**config.mk**
```make
export PLATFORM = ihp-sg13g2
export DESIGN_NAME = adc_ctrl_regfile
export DESIGN_NICKNAME = d
export VERILOG_FILES = /design/src/rtl/adc_ctrl_regfile.sv
export SDC_FILE = /design/constraint.sdc
export NUM_CORES = 1
export LEC_CHECK = 0
export BUFFER_PORTS_ARGS = -buffer_cell sg13g2_buf_2
export CORE_MARGIN = 30
export CORE_UTILIZATION = 59
export DETAILED_ROUTE_END_ITERATION = 8
export HOLD_SLACK_MARGIN = 0.1
export PLACE_DENSITY_LB_ADDON = 0.25
export SLEW_MARGIN = 20
export SYNTH_ARGS = -nofsm -noshare
export SYNTH_HDL_FRONTEND = slang
export SYNTH_SLANG_ARGS = --single-unit
```
**constraint.sdc**
```tcl
create_clock -name aclk -period 4.4 [get_ports aclk]
set_input_delay 0.88 -clock aclk [delete_from_list [all_inputs] [get_ports aclk]]
set_output_delay 0.88 -clock aclk [all_outputs]
set_load 0.01 [all_outputs]
```
**src/rtl/adc_ctrl_regfile.sv**
```systemverilog
// AXI4-Lite register file for the ADC front end: config words, read-only
// status words, a command FIFO drained over AXI-Stream, and a control/status
// register for the FIFO.
module adc_ctrl_regfile #(
  parameter int NUM_CFG    = 2,
  parameter int NUM_STATUS = 2,
  parameter int CMD_DEPTH  = 16,
  parameter int ADDR_WIDTH = 8
) (
  input  logic                    aclk,
  input  logic                    aresetn,
  output logic [32*NUM_CFG-1:0]   cfg,
  input  logic [32*NUM_STATUS-1:0] status,
  output logic [31:0]             m_axis_tdata,
  output logic                    m_axis_tvalid,
  input  logic                    m_axis_tready,
  input  logic [31:0]             s_axi_lite_awaddr,
  input  logic [2:0]              s_axi_lite_awprot,
  input  logic                    s_axi_lite_awvalid,
  output logic                    s_axi_lite_awready,
  input  logic [31:0]             s_axi_lite_wdata,
  input  logic [3:0]              s_axi_lite_wstrb,
  input  logic                    s_axi_lite_wvalid,
  output logic                    s_axi_lite_wready,
  output logic [1:0]              s_axi_lite_bresp,
  output logic                    s_axi_lite_bvalid,
  input  logic                    s_axi_lite_bready,
  input  logic [31:0]             s_axi_lite_araddr,
  input  logic [2:0]              s_axi_lite_arprot,
  input  logic                    s_axi_lite_arvalid,
  output logic                    s_axi_lite_arready,
  output logic [31:0]             s_axi_lite_rdata,
  output logic [1:0]              s_axi_lite_rresp,
  output logic                    s_axi_lite_rvalid,
  input  logic                    s_axi_lite_rready
);

  localparam int PW = $clog2(CMD_DEPTH);
  localparam int LW = PW + 1;
  localparam int WA = ADDR_WIDTH - 2;
  localparam logic [1:0] OKAY   = 2'b00;
  localparam logic [1:0] SLVERR = 2'b10;

  // Word indices: config 0..15, status 16..31, CMD 32, CTRL 33
  localparam logic [31:0] IDX_STATUS = 32'd16;
  localparam logic [31:0] IDX_CMD    = 32'd32;
  localparam logic [31:0] IDX_CTRL   = 32'd33;

  typedef enum logic { W_IDLE, W_RESP } wstate_t;
  typedef enum logic { R_IDLE, R_DATA } rstate_t;

  wstate_t wstate;
  rstate_t rstate;

  logic          aw_done, w_done;
  logic [WA-1:0] aw_word_q;
  logic [31:0]   wdata_q;
  logic [3:0]    wstrb_q;

  logic          aw_hs, w_hs, ar_hs, pop;
  logic          commit;
  logic [31:0]   c_idx, c_data;
  logic [3:0]    c_strb;
  logic          hit_cfg, hit_cmd, hit_ctrl, cmd_ok;
  logic          push, ovf_set, ovf_clr, flush, cfg_we;
  logic [1:0]    wr_resp;

  logic [31:0]   cfg_q [NUM_CFG];
  logic [31:0]   mem [CMD_DEPTH];
  logic [PW-1:0] wr_ptr, rd_ptr;
  logic [LW-1:0] count;
  logic          full, empty, overflow;

  logic [31:0]   r_idx, rd_val;
  logic [1:0]    rd_resp;

  logic          unused_ok;
  assign unused_ok = ^{s_axi_lite_awprot, s_axi_lite_arprot,
                       s_axi_lite_awaddr[31:ADDR_WIDTH], s_axi_lite_awaddr[1:0],
                       s_axi_lite_araddr[31:ADDR_WIDTH], s_axi_lite_araddr[1:0]};

  assign aw_hs = s_axi_lite_awvalid & s_axi_lite_awready;
  assign w_hs  = s_axi_lite_wvalid & s_axi_lite_wready;
  assign ar_hs = s_axi_lite_arvalid & s_axi_lite_arready;

  assign empty         = (count == '0);
  assign full          = (count == LW'(CMD_DEPTH));
  assign m_axis_tvalid = !empty;
  assign m_axis_tdata  = mem[rd_ptr];
  assign pop           = m_axis_tvalid & m_axis_tready;

  for (genvar gi = 0; gi < NUM_CFG; gi++) begin : g_cfg
    assign cfg[32*gi +: 32] = cfg_q[gi];
  end

  // Commit-cycle decode: a channel handshaking this cycle bypasses its latch
  always_comb begin
    c_idx    = aw_hs ? 32'(s_axi_lite_awaddr[ADDR_WIDTH-1:2]) : 32'(aw_word_q);
    c_data   = w_hs ? s_axi_lite_wdata : wdata_q;
    c_strb   = w_hs ? s_axi_lite_wstrb : wstrb_q;
    commit   = (wstate == W_IDLE) && (aw_done || aw_hs) && (w_done || w_hs);
    hit_cfg  = (c_idx < 32'(NUM_CFG));
    hit_cmd  = (c_idx == IDX_CMD);
    hit_ctrl = (c_idx == IDX_CTRL);
    cmd_ok   = hit_cmd && (c_strb == 4'hF);
    push     = commit && cmd_ok && !full;
    ovf_set  = commit && cmd_ok && full;
    flush    = commit && hit_ctrl && c_strb[0] && c_data[0];
    ovf_clr  = commit && hit_ctrl && c_strb[1] && c_data[8];
    cfg_we   = commit && hit_cfg;
    wr_resp  = (hit_cfg || hit_ctrl || (cmd_ok && !full)) ? OKAY : SLVERR;
  end

  // Write channel FSM: latch AW and W independently, respond once both are in
  always_ff @(posedge aclk or negedge aresetn) begin
    if (!aresetn) begin
      wstate             <= W_IDLE;
      s_axi_lite_awready <= 1'b0;
      s_axi_lite_wready  <= 1'b0;
      s_axi_lite_bvalid  <= 1'b0;
      s_axi_lite_bresp   <= OKAY;
      aw_done            <= 1'b0;
      w_done             <= 1'b0;
      aw_word_q          <= '0;
      wdata_q            <= '0;
      wstrb_q            <= '0;
    end else begin
      case (wstate)
        W_IDLE: begin
          s_axi_lite_awready <= !(aw_done || aw_hs);
          s_axi_lite_wready  <= !(w_done || w_hs);
          if (aw_hs) begin
            aw_done   <= 1'b1;
            aw_word_q <= s_axi_lite_awaddr[ADDR_WIDTH-1:2];
          end
          if (w_hs) begin
            w_done  <= 1'b1;
            wdata_q <= s_axi_lite_wdata;
            wstrb_q <= s_axi_lite_wstrb;
          end
          if (commit) begin
            wstate            <= W_RESP;
            s_axi_lite_bvalid <= 1'b1;
            s_axi_lite_bresp  <= wr_resp;
            aw_done           <= 1'b0;
            w_done            <= 1'b0;
          end
        end
        W_RESP: begin
          if (s_axi_lite_bready) begin
            wstate             <= W_IDLE;
            s_axi_lite_bvalid  <= 1'b0;
            s_axi_lite_awready <= 1'b1;
            s_axi_lite_wready  <= 1'b1;
          end
        end
        default: wstate <= W_IDLE;
      endcase
    end
  end

  // Config registers with byte-lane enables
  always_ff @(posedge aclk or negedge aresetn) begin
    if (!aresetn) begin
      for (int i = 0; i < NUM_CFG; i++) cfg_q[i] <= '0;
    end else if (cfg_we) begin
      for (int i = 0; i < NUM_CFG; i++) begin
        if (c_idx == 32'(i)) begin
          for (int b = 0; b < 4; b++) begin
            if (c_strb[b]) cfg_q[i][8*b +: 8] <= c_data[8*b +: 8];
          end
        end
      end
    end
  end

  // FIFO storage; contents need no reset since level gates visibility
  always_ff @(posedge aclk) begin
    if (push) mem[wr_ptr] <= c_data;
  end

  // FIFO pointers and level; flush wins over a same-cycle pop
  always_ff @(posedge aclk or negedge aresetn) begin
    if (!aresetn) begin
      wr_ptr <= '0;
      rd_ptr <= '0;
      count  <= '0;
    end else if (flush) begin
      rd_ptr <= wr_ptr;
      count  <= '0;
    end else begin
      if (push) wr_ptr <= wr_ptr + 1'b1;
      if (pop)  rd_ptr <= rd_ptr + 1'b1;
      case ({push, pop})
        2'b10:   count <= count + 1'b1;
        2'b01:   count <= count - 1'b1;
        default: count <= count;
      endcase
    end
  end

  // Sticky overflow flag, set by a push into a full FIFO
  always_ff @(posedge aclk or negedge aresetn) begin
    if (!aresetn)     overflow <= 1'b0;
    else if (ovf_set) overflow <= 1'b1;
    else if (ovf_clr) overflow <= 1'b0;
  end

  // Read decode from current register state
  always_comb begin
    r_idx   = 32'(s_axi_lite_araddr[ADDR_WIDTH-1:2]);
    rd_val  = '0;
    rd_resp = SLVERR;
    for (int i = 0; i < NUM_CFG; i++) begin
      if (r_idx == 32'(i)) begin
        rd_val  = cfg_q[i];
        rd_resp = OKAY;
      end
    end
    for (int i = 0; i < NUM_STATUS; i++) begin
      if (r_idx == IDX_STATUS + 32'(i)) begin
        rd_val  = status[32*i +: 32];
        rd_resp = OKAY;
      end
    end
    if (r_idx == IDX_CMD) begin
      rd_val  = 32'(count);
      rd_resp = OKAY;
    end
    if (r_idx == IDX_CTRL) begin
      rd_val  = {23'd0, overflow, 6'd0, full, empty};
      rd_resp = OKAY;
    end
  end

  // Read channel FSM: register data on AR handshake, hold until accepted
  always_ff @(posedge aclk or negedge aresetn) begin
    if (!aresetn) begin
      rstate             <= R_IDLE;
      s_axi_lite_arready <= 1'b0;
      s_axi_lite_rvalid  <= 1'b0;
      s_axi_lite_rdata   <= '0;
      s_axi_lite_rresp   <= OKAY;
    end else begin
      case (rstate)
        R_IDLE: begin
          if (ar_hs) begin
            rstate             <= R_DATA;
            s_axi_lite_arready <= 1'b0;
            s_axi_lite_rvalid  <= 1'b1;
            s_axi_lite_rdata   <= rd_val;
            s_axi_lite_rresp   <= rd_resp;
          end else begin
            s_axi_lite_arready <= 1'b1;
          end
        end
        R_DATA: begin
          if (s_axi_lite_rready) begin
            rstate             <= R_IDLE;
            s_axi_lite_rvalid  <= 1'b0;
            s_axi_lite_arready <= 1'b1;
          end
        end
        default: rstate <= R_IDLE;
      endcase
    end
  end

endmodule

```
==> results of run 1 <==
-- cells by family (layout without fill, tap and decap cells) --
group / after synthesis / count (layout)
other: 2 / 514
buffers and inverters: 372 / 810
xor gates and xnor gates: 8 / 8
AOI/OAI and AO/OA: 806 / 806
muxes: 276 / 276
and+or+nand+nor: 843 / 843
DFF: 675 / 675
-- power by group through the flow --
| stage | logic [mW] | registers [mW] | clock network [mW] |
|---|---|---|---|
| finish | 4.11 | 9.21 | 5.60 |
| global route | 4.43 | 9.25 | 5.83 |
| CTS | 4.12 | 9.21 | 5.62 |
| detailed placement | 4.11 | 9.26 | 0 |
| global placement | 4.03 | 9.25 | 0 |
| floorplan | 2.91 | 9.18 | 0 |
-- synthesized netlist by cell type, drive strengths merged --
| cell | count |
|---|---|
| tiehi | 1 |
| nor2 | 52 |
| nand3 | 42 |
| nor3 | 6 |
| a221oi | 14 |
| and2 | 46 |
| xor2 | 1 |
| mux4 | 89 |
| dfrbpq | 675 |
| nor4 | 4 |
| and3 | 4 |
| inv | 54 |
| or4 | 1 |
| nand2 | 583 |
| xnor2 | 7 |
| nor2b | 34 |
| o21ai | 593 |
| dlygate4sd2 | 2 |
| mux2 | 187 |
| and4 | 3 |
| buf | 316 |
| or2 | 8 |
| nand2b | 33 |
| a22oi | 76 |
| a21o | 21 |
| nand4 | 21 |
| tielo | 1 |
| nand3b | 5 |
| or3 | 1 |
| a21oi | 102 |
-- worst register-to-register path, stage by stage (launching register included) --
cell,delay (ns)
dfrbpq_1,0.19
nor4_2,0.22
nand3_1,0.15
a221oi_1,0.56
buf_1,0.20
nand4_1,0.53
buf_1,0.29
buf_1,0.23
nand2_1,0.11
o21ai_1,0.08
-- worst max path at each step --
stage,startpoint,to,cells past startpoint
6_report,rd_ptr[2],m_axis_tdata[10],10
5_1_grt,rd_ptr[2],m_axis_tdata[11],10
4_1_cts,rd_ptr[2],m_axis_tdata[11],10
3_5_place_dp,s_axi_lite_awaddr[5],mem[6][15],9
3_3_place_gp,s_axi_lite_awaddr[5],mem[6][11],10
2_1_floorplan,rd_ptr[0],m_axis_tdata[18],5
-- stage by stage --
step | cells | instance area (um2)
global placement | 3818 | 63500
CTS | 3932 | 68700
finish | 3932 | 68700
detailed placement | 3818 | 63500
global route | 3932 | 68700
floorplan | 3494 | 63800
-- final cells by class --
| type | count | area (um2) | share of cell area [%] |
|---|---|---|---|
| Sequential cell | 675 | 33100 | 48.2 |
| Multi-Input combinational cell | 1933 | 21300 | 31.0 |
| Clock buffer | 114 | 5170 | 7.53 |
| Timing Repair Buffer | 642 | 5140 | 7.49 |
| Tie cell | 514 | 3730 | 5.43 |
| Inverter | 54 | 294 | 0.428 |
-- state kept, by name, summed over array words and instances (netlist names) --
| register | count |
|---|---|
| wr_ptr | 4 |
| s_axi_lite_bvalid | 1 |
| overflow | 1 |
| s_axi_lite_arready | 1 |
| aw_word_q | 6 |
| aw_done | 1 |
| s_axi_lite_rresp | 1 |
| mem | 512 |
| wstate | 1 |
| rstate | 1 |
| wdata_q | 32 |
| s_axi_lite_wready | 1 |
| count | 5 |
| wstrb_q | 4 |
| w_done | 1 |
| rd_ptr | 4 |
| s_axi_lite_bresp | 1 |
| s_axi_lite_rvalid | 1 |
| s_axi_lite_awready | 1 |
| cfg | 64 |
| s_axi_lite_rdata | 32 |
-- per-layer routing --
layer | part of all wire (%) | track usage [%] | wire length [um] | vias up
Metal1 | - | - | - | 12331
Metal2 | 51 | 26.5 | 63100 | 11579
Metal3 | 45 | 17.8 | 55400 | 635
Metal4 | 3.9 | 0.563 | 4830 | 8
Metal5 | 0.071 | 0 | 88 | -
==> flow_summary.json, run 1 <==
{
  "hold_end": "mem[0][2]",
  "crit_arrival_ns": 2.42,
  "ir_worst_vdd_v": 0.0105,
  "fillerInstances": 4550,
  "hold_depth": 2,
  "synthMuxAreaShare_pct": 11.3,
  "grt_pass1_vias": 25167,
  "drv_fanout": 1,
  "finClkSkew_ns": 0.0210,
  "crit_chain": "buf_1, buf_1, buf_1, buf_1, mux2_1, nor2_1, o21ai_1, nand3_1, o21ai_1, buf_2",
  "p_leak_nw": 2500,
  "clk_latency_ns": 0.35,
  "num_vias": 24553,
  "hold-worst-slack_ns": 0.279,
  "violations": "fanout limit",
  "die-width_um": 379,
  "cts_hold_buffers": 0,
  "clkTransAtPathRegs_ns": 0.02,
  "final_cell_mix": "dfrbpq_1 (675), o21ai_1 (593), nand2_1 (551)",
  "io_pins": 316,
  "synth-compound-area-share_pct": 12.7,
  "layout_commonest_cell": "dfrbpq_1",
  "die_area_um2": 144000,
  "worstPathMaxFanout": 8,
  "max_freq_mhz": 303,
  "synthCells": 2982,
  "rsz0062_at_grt": "false",
  "outcome": "complete, but fails checks",
  "grt_pass1_wl_um": 185000,
  "vias_per_cell": 6.24,
  "r2r_end": "mem[3][15]",
  "fin_setup_tns_ns": 0,
  "coreArea_um2": 101000,
  "hp-class": "reg -> reg",
  "path_common_cell": "buf_1",
  "sw_frac_of_total_pct": 23.0,
  "worstSetupPathType": "reg -> out",
  "wl_um": 123000,
  "nets": 4100,
  "wl_per_cell_um": 31.4,
  "synth-simple-area-share_pct": 11.2,
  "cp_top_family": "buffers and inverters",
  "clockBufferDepth": 3,
  "end_kind": "output port",
  "grtUsageTotal_pct": 11.0,
  "cts_root_buf": "buf_16",
  "cts_buffers": 102,
  "power.switching_mw": 4.35,
  "start_util_pct": 59.3,
  "grt_max_degree": 17,
  "rr_worst_depth": 9,
  "synth.top_cell.area_share_pct": 55.1,
  "die_h_um": 379,
  "final_util_pct": 67.9,
  "ys_seq_elements": 675,
  "diodes": 0,
  "maxCapViolCount": 0,
  "fin_ws_ns": 1.10,
  "cts.sinks": 675,
  "p_seq_share_pct": 48.7,
  "rows": 84,
  "intPower_mw": 14.6,
  "fin_crit_sh_pct": 75.1,
  "dr.pass1.iters": 5,
  "cp_data_required_time_ns": 3.52,
  "worst_slew_pin_slew_ns": 0.646,
  "tritoncts": "built",
  "critPathLaunchType": "flip-flop",
  "antenna_found_initial": 0,
  "regToRegStartpoint": "aw_word_q[3]",
  "ctsResizeCount": 0,
  "port_buffers": 255,
  "gp_congestion": 0.578,
  "fin_crit_ns": 3.30,
  "reg2reg_slack_ns": 1.73,
  "ys.warnings.count": 1,
  "synth_xor_area_share_pct": 0.193,
  "pwr-share-comb_pct": 21.7,
  "synth_seq_area_share_pct": 55.1,
  "synth_area_leaders": "dfrbpq_1 (55%), o21ai_1 (9.0%), nand2_1 (6.7%)",
  "hold_violations": 0,
  "slew_headroom_pct": 74.3,
  "setup_viol": 0,
  "layout-drive-gt1-share_pct": 10.6,
  "p_per_area_nw_per_um2": 276,
  "drc": 0,
  "crit_buf_inv": 5,
  "worstHoldStart": "mem[0][2]",
  "synth_comb_area_leader": "compound AO/OA/AOI/OAI gates",
  "grt_overflow": 0,
  "htreeDepth": 4,
  "slowest_delay_ns": 0.34,
  "cts_setup_buffers": 0,
  "yosys.area.top_type": "dfrbpq_1",
  "synth_cell_types": 41,
  "power_mw": 18.9,
  "critPathSlowestCell": "dfrbpq_1",
  "drt-initial-drc-count": 1345,
  "ant_nets": 0,
  "place_ws_ns": 0.912,
  "drv_slew": 0,
  "taps": 0,
  "area_growth_pct": 14.4,
  "synth.cell_area_um2": 60000,
  "clockPowerShare_pct": 29.6,
  "hpwl_um": 97100,
  "postSynthAreaPerCell_um2": 20.1
}
Power figures use the tool's default switching activity.
==> inputs of run 2 (changes only) <==
--- a/config.mk
+++ b/config.mk
@@ -7,7 +7,7 @@
 export LEC_CHECK = 0
 export BUFFER_PORTS_ARGS = -buffer_cell sg13g2_buf_2
 export CORE_MARGIN = 30
-export CORE_UTILIZATION = 59
+export CORE_UTILIZATION = 54
 export DETAILED_ROUTE_END_ITERATION = 8
 export HOLD_SLACK_MARGIN = 0.1
 export PLACE_DENSITY_LB_ADDON = 0.25
==> constraint.sdc (replaced) <==
create_clock -name aclk -period 2.95 [get_ports aclk]
set_input_delay 0.59 -clock aclk [delete_from_list [all_inputs] [get_ports aclk]]
set_output_delay 0.59 -clock aclk [all_outputs]
set_load 0.01 [all_outputs]
==> run 2 against run 1 <==
  * Clock power grew 50%
  * Critical path depth shrank 1
  * Register-to-register slack worse by 1.1 ns
  * Worst hold slack about the same
  * The flow still finishes with violations (fanout limit)
  * Critical path type unchanged
==> flow_summary.json, run 2 (synthesis results as in run 1) <==
{
  "outcome": "complete, but fails checks",
  "violations": "fanout limit",
  "cts_root_buf": "buf_16",
  "ant_nets": 0,
  "slew_headroom_pct": 75.3,
  "layout_commonest_cell": "dfrbpq_1",
  "fin_crit_sh_pct": 92.7,
  "dr.pass1.iters": 4,
  "grt_pass1_vias": 24283,
  "cts_buffers": 102,
  "clk_latency_ns": 0.35,
  "r2r_end": "mem[8][27]",
  "start_util_pct": 54.2,
  "die-width_um": 393,
  "crit_arrival_ns": 2.14,
  "critPathLaunch": "rd_ptr[1]",
  "cts.sinks": 675,
  "fin_setup_tns_ns": 0,
  "layout-drive-gt1-share_pct": 11.7,
  "clkTransAtPathRegs_ns": 0.03,
  "gp_congestion": 0.488,
  "coreArea_um2": 111000,
  "hp-class": "reg -> reg",
  "fin_crit_ns": 2.73,
  "drc": 0,
  "num_vias": 23823,
  "die_h_um": 393,
  "maxCapViolCount": 0,
  "antenna_found_initial": 0,
  "area_growth_pct": 15.4,
  "top_register": "mem",
  "finClkSkew_ns": 0.0135,
  "max_freq_mhz": 366,
  "critPathLaunchType": "flip-flop",
  "hpwl_um": 92900,
  "largest_register_ff_count": 512,
  "cts_setup_buffers": 0,
  "rr_worst_depth": 9,
  "nets": 4148,
  "taps": 0,
  "cts_hold_buffers": 0,
  "vias_per_cell": 5.99,
  "tritoncts": "built",
  "hold_violations": 0,
  "worstSetupPathType": "reg -> out",
  "io_pins": 316,
  "worst_slew_pin_slew_ns": 0.619,
  "reg2reg_slack_ns": 0.66,
  "p_per_area_nw_per_um2": 409,
  "grt_overflow": 0,
  "grt_pass1_wl_um": 177000,
  "grt_max_degree": 17,
  "p_leak_nw": 3040,
  "ir_worst_vdd_v": 0.00982,
  "drt-initial-drc-count": 1488,
  "regToRegStartpoint": "aw_word_q[3]",
  "drv_slew": 0,
  "final_cell_mix": "dfrbpq_1 (675), o21ai_1 (593), nand2_1 (551)",
  "setup_viol": 0,
  "hold-worst-slack_ns": 0.278,
  "rsz0062_at_grt": "false",
  "cp_data_required_time_ns": 2.36,
  "drv_fanout": 1,
  "rows": 88,
  "wl_um": 119000,
  "port_buffers": 255,
  "ctsResizeCount": 0,
  "final_util_pct": 62.5,
  "clockBufferDepth": 3,
  "wl_per_cell_um": 30.0,
  "htreeDepth": 4,
  "die_area_um2": 155000,
  "grtUsageTotal_pct": 9.77,
  "worstPathMaxFanout": 7,
  "diodes": 0,
  "end_kind": "output port",
  "endpoint": "m_axis_tdata[16]"
}
==> run 2: changes by cell type in the layout (fill, tap and decap cells not counted), sizes merged <==
| cell | previous run | this run |
|---|---|---|
| buf | 756 | 804 |
==> run 2: power by group <==
| part | switching [mW] | internal [mW] |
|---|---|---|
| clock network | 2.78 | 5.60 |
| registers | 0.371 | 13.4 |
| logic | 3.33 | 2.86 |
| total | 6.48 | 21.8 |
==> run 2: worst max-delay path: stages, from the launching register on <==
cell and delay [ns]:
dfrbpq_1 0.30, buf_2 0.16, buf_1 0.24, buf_1 0.18, buf_1 0.26, mux4_1 0.29
nor2b_1 0.08, a21oi_1 0.10, o21ai_1 0.09, buf_2 0.11
==> run 2: per-layer routing <==
| layer | global-route usage, % | routed length [um] | part of all wire (%) | vias up |
|---|---|---|---|---|
| Metal5 | 0 | 33 | 0.028 | - |
| Metal4 | 0.306 | 4100 | 3.4 | 4 |
| Metal3 | 14.6 | 48300 | 40 | 498 |
| Metal2 | 25.2 | 67000 | 56 | 10891 |
| Metal1 | - | - | - | 12430 |
==> run 2: per-stage QoR <==
step	total power, mW	cells	area [um2]	setup slack, ns
2_1_floorplan	18.0	3494	63800	1.02
3_3_place_gp	20.0	3866	64100	0.128
6_report	28.3	3980	69300	0.215
3_5_place_dp	20.0	3866	64100	0.0797
4_1_cts	28.4	3980	69300	0.107
5_1_grt	29.2	3980	69300	0.0258
==> run 2: worst min-delay path by stage <==
| stage | slack [ns] | to | startpoint | depth (start not counted) |
|---|---|---|---|---|
| after floorplan | 0.26 | mem[12][1] | mem[12][1] | 2 |
| after global placement | 0.27 | mem[0][10] | mem[0][10] | 2 |
| after detailed placement | 0.28 | mem[10][6] | mem[10][6] | 2 |
| after CTS | 0.28 | mem[9][17] | mem[9][17] | 2 |
| after global routing | 0.29 | mem[5][12] | mem[5][12] | 2 |
| final | 0.28 | mem[5][12] | mem[5][12] | 2 |
==> run 2: layout make-up <==
type	count	area, um2
fillers	5418	41600
clock buffers	114	5170
inverters	54	294
repair buffers	690	5730
tie cells	514	3730
flip-flops and latches	675	33100
multi-input cells	1933	21300
==> inputs of run 3 (changes only) <==
--- a/config.mk
+++ b/config.mk
@@ -6,6 +6,7 @@
 export NUM_CORES = 1
 export LEC_CHECK = 0
 export BUFFER_PORTS_ARGS = -buffer_cell sg13g2_buf_2
+export CORE_ASPECT_RATIO = 1.75
 export CORE_MARGIN = 30
 export CORE_UTILIZATION = 54
 export DETAILED_ROUTE_END_ITERATION = 8
==> run 3 against run 2 <==
  * The run still ends with fanout limit unresolved
  * Critical path type unchanged
  * Non-clock buffer count down 2
  * Critical path depth down 3
  * Utilization up 0.20 points
  * Setup slack better by 0.097 ns
==> flow_summary.json, run 3 (synthesis results as in run 1) <==
{
  "fin_crit_sh_pct": 89.4,
  "critPathLaunchType": "flip-flop",
  "num_vias": 24143,
  "layout-drive-gt1-share_pct": 11.5,
  "sw_frac_of_total_pct": 22.7,
  "cp_data_required_time_ns": 2.36,
  "grtUsageTotal_pct": 9.86,
  "critPathSlowestCell": "buf_1",
  "final_util_pct": 62.7,
  "cts_setup_buffers": 0,
  "grt_pass1_vias": 24246,
  "dr.pass1.iters": 5,
  "setup_viol": 0,
  "largest_register_ff_count": 512,
  "grt_overflow": 0,
  "vias_per_cell": 6.07,
  "slowest_delay_ns": 0.32,
  "grt_max_degree": 17,
  "p_seq_share_pct": 48.6,
  "fillerInstances": 5456,
  "p_per_area_nw_per_um2": 408,
  "final_area_um2": 69100,
  "rsz0062_at_grt": "false",
  "worstSetupPathType": "reg -> out",
  "hold_depth": 2,
  "dpl_cell_area_um2": 64000,
  "ant_nets": 0,
  "hold_violations": 0,
  "reg2reg_slack_ns": 0.69,
  "clockPowerShare_pct": 29.7,
  "finClkSkew_ns": 0.00761,
  "tritoncts": "built",
  "rows": 116,
  "clk_latency_ns": 0.34,
  "area_growth_pct": 15.2,
  "cts_hold_buffers": 0,
  "hold-worst-slack_ns": 0.278,
  "die-width_um": 312,
  "nets": 4146,
  "port_buffers": 255,
  "ir_worst_vdd_v": 0.00981,
  "fin_ws_ns": 0.312,
  "violations": "fanout limit",
  "p_leak_nw": 3000,
  "clockBufferDepth": 3,
  "dp.cells": 3864,
  "io_pins": 316,
  "intPower_mw": 21.8,
  "worstHoldStart": "mem[0][14]",
  "rr_worst_depth": 10,
  "clkTransAtPathRegs_ns": 0.03,
  "coreArea_um2": 110000,
  "cts.sinks": 675,
  "taps": 0,
  "die_h_um": 501,
  "r2r_end": "mem[7][24]",
  "max_freq_mhz": 379,
  "place_ws_ns": 0.141,
  "cts_buffers": 102,
  "drt-initial-drc-count": 1370,
  "wl_um": 120000,
  "hpwl_um": 94300,
  "worstPathMaxFanout": 8,
  "drv_slew": 0,
  "hp-class": "reg -> reg",
  "ctsResizeCount": 0,
  "crit_buf_inv": 4,
  "antenna_found_initial": 0,
  "gp_congestion": 0.578,
  "stdcell_count": 3978,
  "diodes": 0,
  "drv_fanout": 1,
  "slew_headroom_pct": 74.2,
  "cts_root_buf": "buf_16",
  "drc": 0,
  "maxCapViolCount": 0,
  "pwr-share-comb_pct": 21.7,
  "die_area_um2": 156000,
  "hold_end": "mem[0][14]",
  "crit_chain": "buf_1, buf_1, buf_1, mux4_1, mux4_1, buf_2",
  "power_mw": 28.2,
  "outcome": "complete, but fails checks",
  "fin_setup_tns_ns": 0,
  "fin_crit_ns": 2.64,
  "cp_top_family": "buffers and inverters",
  "regToRegStartpoint": "s_axi_lite_wready",
  "htreeDepth": 4,
  "path_common_cell": "buf_1",
  "wl_per_cell_um": 30.2,
  "layout_commonest_cell": "dfrbpq_1",
  "crit_arrival_ns": 2.05,
  "end_kind": "output port",
  "grt_pass1_wl_um": 179000,
  "worst_slew_pin_slew_ns": 0.647,
  "top_register": "mem",
  "power.switching_mw": 6.41,
  "start_util_pct": 54.4,
  "final_cell_mix": "dfrbpq_1 (675), o21ai_1 (593), nand2_1 (551)"
}
==> run 3: cell types whose count changed in the layout (fill, tap and decap cells not counted) <==
cell / previous run / this run
buf_4: 19 / 10
buf_2: 288 / 291
buf_8: 4 / 2
buf_1: 379 / 385
==> run 3: cell type report <==
class	instances	area, um2	area share, %
tie	514	3730	5.39
clock buffer	114	5170	7.48
inverter	54	294	0.425
timing repair buffer	688	5630	8.14
multi-input combinational	1933	21300	30.7
sequential	675	33100	47.8
==> run 3: how the worst max path moves through the flow <==
stage                                    start          endpoint  slack [ns]  cells past startpoint
after floorplan                      rd_ptr[0]  m_axis_tdata[18]        1.02                      5
after global placement    s_axi_lite_awaddr[5]        mem[7][24]        0.17                     11
after detailed placement  s_axi_lite_awaddr[5]        mem[7][24]        0.14                     10
after CTS                            rd_ptr[0]  m_axis_tdata[18]        0.21                      6
after global routing                 rd_ptr[2]  m_axis_tdata[28]        0.14                     10
final                                rd_ptr[0]  m_axis_tdata[18]        0.31                      6
==> run 3: worst reg2reg max path: stages (launching register included) <==
cell and delay [ns]:
dfrbpq_1 0.24, and2_1 0.19, buf_2 0.16, o21ai_1 0.15, and4_2 0.26, buf_1 0.13
nand4_1 0.38, buf_1 0.20, buf_1 0.16, buf_1 0.15, o21ai_1 0.10
==> run 3: power groups by stage <==
stage          Clock [mW]  Combinational, mW  Sequential, mW
6_report             8.37               6.13            13.7
5_1_grt              8.72               6.66            13.8
2_1_floorplan           0               4.34            13.7
3_3_place_gp            0               6.14            13.8
3_5_place_dp            0               6.19            13.8
4_1_cts              8.40               6.20            13.7
==> run 3: per-layer routing <==
metal / wire [um] / track usage [%] / share of wire [%]
Metal2: 65300 / 25.4 / 54
Metal3: 51300 / 15.0 / 43
Metal4: 3530 / 0.106 / 2.9
Metal5: 46 / 0 / 0.038
